### src/rtl/sfi_rewrite_ctrl.sv
// SFI store-sandboxing rewrite stage: masks store words with (and_mask, or_mask), passes others; 1-cycle latency.
// Backpressure: single output register; in_ready drops when the held word is not taken or outside RUN.
module sfi_rewrite_ctrl #(
    parameter int CNT_W = 32
) (
    input  logic             clk,
    input  logic             rst_n,
    input  logic             cfg_we,
    input  logic [1:0]       cfg_addr,
    input  logic [63:0]      cfg_wdata,
    input  logic             cfg_lock,
    input  logic             halt,
    input  logic             in_valid,
    output logic             in_ready,
    input  logic [63:0]      in_data,
    output logic             out_valid,
    input  logic             out_ready,
    output logic [63:0]      out_data,
    output logic             out_rewritten,
    output logic [CNT_W-1:0] store_count,
    output logic [CNT_W-1:0] pass_count,
    output logic [1:0]       state,
    output logic             cfg_err
);
    localparam logic [1:0] S_IDLE  = 2'd0;
    localparam logic [1:0] S_RUN   = 2'd1;
    localparam logic [1:0] S_DRAIN = 2'd2;
    localparam logic [CNT_W-1:0] CNT_ONE = {{(CNT_W-1){1'b0}}, 1'b1};

    logic [1:0]       r_state;
    logic [63:0]      r_and_mask;
    logic [63:0]      r_or_mask;
    logic             r_and_wr;
    logic             r_or_wr;
    logic             r_out_valid;
    logic [63:0]      r_out_data;
    logic             r_out_rewritten;
    logic [CNT_W-1:0] r_store_cnt;
    logic [CNT_W-1:0] r_pass_cnt;
    logic             r_cfg_err;

    logic        w_is_store;
    logic [63:0] w_rw_data;
    logic        w_in_hs;
    logic        w_idle;
    logic        w_clr;
    logic        w_wr_and;
    logic        w_wr_or;
    logic        w_flags_ok;
    logic        w_err_set;

    always_comb begin
        w_is_store = 1'b0;
        case (in_data[31:26])
            6'd40, 6'd41, 6'd42, 6'd43, 6'd44,
            6'd45, 6'd46, 6'd56, 6'd60, 6'd63: w_is_store = 1'b1;
            default:                           w_is_store = 1'b0;
        endcase
    end

    assign w_rw_data  = w_is_store ? ((in_data & r_and_mask) | r_or_mask) : in_data;
    assign in_ready   = (r_state == S_RUN) && (!r_out_valid || out_ready);
    assign w_in_hs    = in_valid && in_ready;
    assign w_idle     = (r_state == S_IDLE);
    assign w_clr      = cfg_we && (cfg_addr == 2'd2);
    assign w_wr_and   = cfg_we && w_idle && (cfg_addr == 2'd0);
    assign w_wr_or    = cfg_we && w_idle && (cfg_addr == 2'd1);
    // Lock qualification sees a mask write landing in the same cycle.
    assign w_flags_ok = (r_and_wr || w_wr_and) && (r_or_wr || w_wr_or);
    assign w_err_set  = (cfg_we && !w_idle && !w_clr) ||
                        (w_idle && cfg_lock && !w_flags_ok);

    always_ff @(posedge clk or negedge rst_n) begin
        if (!rst_n) begin
            r_state    <= S_IDLE;
            r_and_mask <= '0;
            r_or_mask  <= '0;
            r_and_wr   <= 1'b0;
            r_or_wr    <= 1'b0;
            r_cfg_err  <= 1'b0;
        end else begin
            if (w_wr_and) begin
                r_and_mask <= cfg_wdata;
                r_and_wr   <= 1'b1;
            end
            if (w_wr_or) begin
                r_or_mask <= cfg_wdata;
                r_or_wr   <= 1'b1;
            end
            if (w_clr)
                r_cfg_err <= 1'b0;
            else if (w_err_set)
                r_cfg_err <= 1'b1;
            case (r_state)
                S_IDLE:  if (cfg_lock && w_flags_ok) r_state <= S_RUN;
                S_RUN:   if (halt) r_state <= S_DRAIN;
                S_DRAIN: if (!r_out_valid) r_state <= S_IDLE;
                default: r_state <= S_IDLE;
            endcase
        end
    end

    always_ff @(posedge clk or negedge rst_n) begin
        if (!rst_n) begin
            r_out_valid     <= 1'b0;
            r_out_data      <= '0;
            r_out_rewritten <= 1'b0;
        end else if (w_in_hs) begin
            r_out_valid     <= 1'b1;
            r_out_data      <= w_rw_data;
            r_out_rewritten <= w_is_store;
        end else if (out_ready) begin
            r_out_valid <= 1'b0;
        end
    end

    // Clear takes priority over a same-cycle handshake: that word goes uncounted.
    always_ff @(posedge clk or negedge rst_n) begin
        if (!rst_n) begin
            r_store_cnt <= '0;
            r_pass_cnt  <= '0;
        end else if (w_clr) begin
            r_store_cnt <= '0;
            r_pass_cnt  <= '0;
        end else if (w_in_hs) begin
            if (w_is_store && (r_store_cnt != '1))
                r_store_cnt <= r_store_cnt + CNT_ONE;
            if (!w_is_store && (r_pass_cnt != '1))
                r_pass_cnt <= r_pass_cnt + CNT_ONE;
        end
    end

    assign out_valid     = r_out_valid;
    assign out_data      = r_out_data;
    assign out_rewritten = r_out_rewritten;
    assign store_count   = r_store_cnt;
    assign pass_count    = r_pass_cnt;
    assign state         = r_state;
    assign cfg_err       = r_cfg_err;
endmodule
### config.mk
export PLATFORM = ihp-sg13g2
export DESIGN_NAME = sfi_rewrite_ctrl
export DESIGN_NICKNAME = d
export VERILOG_FILES = /design/src/rtl/sfi_rewrite_ctrl.sv
export SDC_FILE = /design/constraint.sdc
export NUM_CORES = 1
export LEC_CHECK = 0
export BUFFER_PORTS_ARGS = -buffer_cell sg13g2_buf_4
export CORE_MARGIN = 18
export CORE_UTILIZATION = 50
export CTS_CLUSTER_SIZE = 8
export DETAILED_ROUTE_END_ITERATION = 16
export GPL_ROUTABILITY_DRIVEN = 0
export PLACE_DENSITY = 0.75
export SYNTH_ARGS = -nofsm -noshare
export SYNTH_HDL_FRONTEND = slang
export SYNTH_SLANG_ARGS = --single-unit
### constraint.sdc
create_clock -name clk -period 1.6 [get_ports clk]
set_clock_uncertainty 0.05 [all_clocks]
set_input_delay 0.08 -clock clk [delete_from_list [all_inputs] [get_ports clk]]
set_output_delay 0.08 -clock clk [all_outputs]
set_load 0.005 [all_outputs]
==> metrics.txt, run 1 <==
largest fanout on the critical path 8; WL Metal2 29.4 mm; RSZ-0062 raised after global routing true; Required @ worst endpoint about 1.7 ns; max-fanout violation count 0; wire length per cell 32.8 um; fin crit period 1.53 ns; Mapped Cells about 1100; die area 0.0618 mm^2; critical path class primary input to flip-flop; first-pass GRT wire length 84.1 mm; Core Box Area 0.0441 mm^2; largest net degree at the start of global routing 9; diodes inserted 0; Worst setup SP type primary input; Skew-Pair Late Insertion Delay 0.30 ns; n_taps 0; CP Data Arrival Time 1.64 ns; Clock Tree Buf Depth 3; Routed WL 55.2 mm; Die H 249 um; Crit. End Element flip-flop; port buffer count 270; io pins 271; worst slew pin tran 0.300 ns; Post-Syn Area 0.0226 mm^2; Syn Nets around 1300; Vias/cell 6.31; Fmax 654 MHz; Fill cells between 1500 and 2000; Yosys top cell area share between 50 and 60%; Reg clk slew, reported paths 0.03 ns; R2R depth 7; gr usage total 11.6%; status finished, final reports clean; 1st-iter DRT viols around 540; Worst VDD drop 10.4 mV; Final Hold Slack 0.0296 ns; Layout Cells excl Fill about 1700; clk root buf buf_8; vias in the first global route 11200; vias 10600; die span in x about 250 um; antenna violations before repair 0; H-tree levels 3; final hold violations 0; Metal3 wire length 24.3 mm; max_slew headroom 88.0%; # rows 55; Num CTS Buffers 42; final setup violation count 0; Yosys cell types 31; FF+latch count, synth ~260; HP Class primary input to flip-flop; worst hold path cell count 4; placed insts 1501; Max Transition Viols Final 0; sequential area share after synthesis 57.1%; dpl hpwl between 30 and 40 mm; Power Total about 23000 uW; Layout area overhead 40.2%; share of layout cells above drive strength 1 between 20 and 25%; Register Area about 0.013 mm^2; TritonCTS clock tree built; period utilization 95.5%; multi-input logic area 0.00886 mm^2; Main synth FF type dfrbpq_1; Mapped Avg Cell Area 20.0 um^2; yosys synthesis warning count 1; Power Density 736 mW/mm^2; nets 1817; Synth area leader dfrbpq_1; clk sink count 263; DRC Markers 0; post-route ant nets 0; Leak 1.10 uW; Max-Cap Viols 0; total grt overflow 0; Synth area leaders dfrbpq_1 57%, mux2_1 14%, nand3b_1 3.7%; Starting Density 51.2%; Metal4 WL 1.57 mm; drt pass-1 iters 4
-- cell usage in the layout, fill, tap and decap left out, types with 40 or more instances in the layout --
cell type,synthesis,layout
o21ai_1,77,77
a22oi_1,64,64
dfrbpq_1,263,263
nor2_1,68,68
and2_1,52,52
nand2_1,89,89
dlygate4sd3_1,0,132
mux2_1,179,179
buf_4,3,273
buf_1,67,150
buf_16,0,40
nand3b_1,66,66
-- per-layer routing --
metal   track usage, %  vias to the layer above  share of wire [%]
Metal1               -                     5341                  -
Metal4           0.254                        0                2.8
Metal3            18.1                      252                 44
Metal5               0                        -                  0
Metal2            29.4                     5052                 53
-- cell usage after synthesis (all sizes together), types with 13 or more instances --
| cell type | count |
|---|---|
| a22oi | 64 |
| buf | 95 |
| and3 | 13 |
| and2 | 52 |
| nor2 | 68 |
| nand2 | 90 |
| nand3b | 66 |
| nor4 | 21 |
| dfrbpq | 263 |
| a21oi | 14 |
| and4 | 16 |
| o21ai | 77 |
| nand3 | 16 |
| inv | 23 |
| nor3 | 33 |
| nand4 | 14 |
| mux2 | 179 |
-- layout make-up --
| class | instances | area share, % |
|---|---|---|
| Multi-Input combinational cell | 750 | 28.0 |
| Inverter | 23 | 0.395 |
| Timing Repair Buffer | 600 | 24.5 |
| Sequential cell | 263 | 40.7 |
| Clock buffer | 49 | 6.40 |
| Clock inverter | 1 | 0.0172 |
-- power by group --
part           switching, uW  total (uW)  internal [uW]
clock                   1980        6010           4030
combinational           1540        4150           2600
sequential               959       13100          12200
total                   4480       23300          18800
-- state kept, by name, summed over array words and instances (netlist names) --
signal / cells
state: 2
cfg_err: 1
r_or_mask: 64
r_and_mask: 64
r_and_wr: 1
out_rewritten: 1
pass_count: 32
out_data: 64
r_or_wr: 1
store_count: 32
out_valid: 1
-- metrics by stage --
| stage | util, % | instance area (um^2) | setup slack (ns) | TNS, ns |
|---|---|---|---|---|
| finish | 71.8 | 31700 | 0.0721 | 0 |
| global route | 71.8 | 31700 | -0.00827 | -0.00990 |
| CTS | 71.6 | 31600 | 0.0117 | 0 |
| detailed placement | 62.1 | 27400 | 0.00125 | 0 |
| global placement | 62.1 | 27400 | 0.0302 | 0 |
| floorplan | - | 22600 | 0.225 | 0 |
-- final timing paths --
| path | start | slack, ns | endpoint |
|---|---|---|---|
| min | cfg_we | 0.03 | cfg_err |
| min reg2reg | out_data[9] | 0.24 | out_data[9] |
| max | in_data[31] | 0.07 | out_data[29] |
| max reg2reg | store_count[3] | 0.08 | store_count[18] |
| max in group asynchronous | rst_n | 0.91 | out_data[34] |
| min in group asynchronous | rst_n | 0.04 | store_count[0] |
-- worst max-delay path, stage by stage --
cell           delay (ns)
dlygate4sd3_1        0.36
buf_4                0.09
nand2_1              0.09
a21oi_1              0.17
buf_1                0.16
buf_2                0.16
buf_2                0.16
nand3b_1             0.12
a22oi_1              0.12
o21ai_1              0.12
-- cell families after synthesis --
logic type	Yosys count	share of synthesized area [%]
buffers and inverters	118	3.97
AND/OR/NAND/NOR	407	17.3
AO/OA/AOI/OAI	164	7.28
flip-flops	263	57.1
multiplexers	179	14.4
-- what timing repair did --
action                                  CTS  global route
hold buffers                            132             0
endpoints found under the setup margin    1            22
pin swaps                                 0             3
resized for setup                         1            14
setup buffers                             0             3
endpoints found under the hold margin   198             0
(Power assumes the default switching activity.)
==> run 2: changes to the inputs <==
--- a/config.mk
+++ b/config.mk
@@ -7,11 +7,11 @@
 export LEC_CHECK = 0
 export BUFFER_PORTS_ARGS = -buffer_cell sg13g2_buf_4
 export CORE_MARGIN = 18
-export CORE_UTILIZATION = 50
+export CORE_UTILIZATION = 55
 export CTS_CLUSTER_SIZE = 8
 export DETAILED_ROUTE_END_ITERATION = 16
 export GPL_ROUTABILITY_DRIVEN = 0
-export PLACE_DENSITY = 0.75
+export PLACE_DENSITY = 0.82
 export SYNTH_ARGS = -nofsm -noshare
 export SYNTH_HDL_FRONTEND = slang
 export SYNTH_SLANG_ARGS = --single-unit
==> constraint.sdc (replaced) <==
create_clock -name clk -period 1.6 [get_ports clk]
set_clock_uncertainty 0.05 [all_clocks]
set_input_delay 0.08 -clock clk [delete_from_list [all_inputs] [get_ports clk]]
set_output_delay 0.08 -clock clk [all_outputs]
set_load 0.1 [all_outputs]
==> metrics.txt, run 2 (same netlist as run 1, synthesis figures left out) <==
die span in x 239 um (-4.0%); Max Transition Viols Final 0 (unchanged); antenna violations before repair 0 (unchanged); n_taps 0 (unchanged); Metal4 WL 4.03 mm (+160%); nets 1804 (-0.72%); fin crit period 1.54 ns (+0.00912 ns); clk sink count 263 (unchanged); # rows 53 (-3.6%); placed insts 1488 (-0.87%); WL Metal2 31.6 mm (+7.6%); Required @ worst endpoint 1.73 ns (+0.02 ns); port buffer count 270 (unchanged); 1st-iter DRT viols 855 (+58%); Reg clk slew, reported paths 0.03 ns (about the same); gr usage total 13.5% (+1.9 points); Layout area overhead 39.5%; most frequent cells in the layout 273 x buf_4, 232 x dfrbpq_1, 179 x mux2_1; commonest non-fill, non-tap cell in the layout buf_4; period utilization 96.1% (+0.57 points); final hold violations 0 (unchanged); vias 11400 (+6.9%); Power Total 26300 uW (+13%); Vias/cell 6.80 (+7.7%); Final Hold Slack 0.0332 ns (+0.00355 ns); Routed WL 59.8 mm (+8.2%); dpl hpwl 39.7 mm (about the same); clk root buf buf_8; DRC Markers 0 (unchanged); vias in the first global route 11400 (+2.2%); status finished, final reports clean; Clock Tree Buf Depth 3 (unchanged); Max-Cap Viols 0 (unchanged); Metal3 wire length 24.1 mm (-0.82%); Fmax 651 MHz (-0.59%); Worst setup SP type flip-flop; Die H 239 um (-4.0%); Fill cells 1369 (-22%); Finished Core Util 77.8% (+6.0 points); share of layout cells above drive strength 1 23.3% (+0.71 points); multi-input logic area 0.00881 mm^2 (-0.66%); wire length per cell 35.7 um (+9.1%); CP Data Arrival Time 1.67 ns (+0.03 ns); first-pass GRT wire length 89.6 mm (+6.5%); diodes inserted 0 (unchanged); Starting Density 55.8% (+4.6 points); critical path class flip-flop to flip-flop; Fin Setup TNS 0 ns (unchanged); final setup violation count 0 (unchanged); worst slew pin tran 0.293 ns (-0.00699 ns); Worst VDD drop 22.1 mV (+110%); total grt overflow 0 (unchanged); Layout Cells excl Fill 1673 (-0.77%); io pins 271 (unchanged); Leak 0.904 uW (-18%); Num CTS Buffers 42 (unchanged); Register Area 0.0129 mm^2 (+0.44%); largest net degree at the start of global routing 9 (unchanged); drt pass-1 iters 4 (unchanged); H-tree levels 3 (unchanged); TritonCTS clock tree built; Skew-Pair Late Insertion Delay 0.31 ns (about the same); largest fanout on the critical path 8 (unchanged); die area 0.0570 mm^2 (-7.8%); max_slew headroom 88.3% (+0.28 points); Core Box Area 0.0405 mm^2 (-8.2%); HP Class primary input to flip-flop; post-route ant nets 0 (unchanged); Resize count post-CTS 0 (-1); max-fanout violation count 0 (unchanged); Crit. End Element flip-flop; Power Density 835 mW/mm^2 (+13%); RSZ-0062 raised after global routing false
run 2: worst max-delay path, cell delays in order, from the launching register on:
cell and delay (ns):
dfrbpq_2 0.18, buf_1 0.14, nor3_1 0.16, and3_1 0.21, buf_4 0.17, buf_1 0.27
mux2_1 0.24
run 2: timing repair:
item,in CTS,in global routing
hold buffers,133,0
hold endpoints to repair,200,0
setup buffers,0,2
setup endpoints to repair,0,9
run 2: power breakdown:
| group | internal [uW] | switching (uW) |
|---|---|---|
| Sequential | 12200 | 1010 |
| Clock | 4030 | 2090 |
| Combinational | 2630 | 4350 |
run 2: layout make-up:
type / instances / share of cell area (%)
sequential: 263 / 41.1
clock inverter: 1 / 0.0173
timing repair buffer: 587 / 24.1
clock buffer: 49 / 6.43
multi-input combinational: 750 / 27.9
inverter: 23 / 0.397
run 2: path summary, 6_finish.rpt:
check / from / end / slack (ns) / depth (start not counted)
max in group asynchronous: rst_n / r_and_mask[52] / 0.47 / 6
worst min-delay path: cfg_we / cfg_err / 0.03 / 4
min in group asynchronous: rst_n / r_and_mask[56] / 0.34 / 2
worst max register to register: state[0] / r_or_mask[54] / 0.06 / 6
worst max-delay path: state[0] / r_or_mask[54] / 0.06 / 6
worst min register to register: out_data[21] / out_data[21] / 0.23 / 2
run 2: per-stage QoR:
| stage | instance area [um^2] | setup slack, ns |
|---|---|---|
| 2_1_floorplan | 22600 | 0.000554 |
| 3_3_place_gp | 27300 | 0.129 |
| 3_5_place_dp | 27300 | 0.0347 |
| 4_1_cts | 31500 | 0.0829 |
| 5_1_grt | 31500 | 0.00725 |
| 6_report | 31500 | 0.0630 |
run 2: per-layer routing:
layer   global-route usage (%)  part of all wire [%]  vias up
Metal5                       0                 0.049        -
Metal4                    1.41                   6.7        7
Metal3                    18.9                    40      540
Metal2                    35.9                    53     5499
Metal1                       -                     -     5329
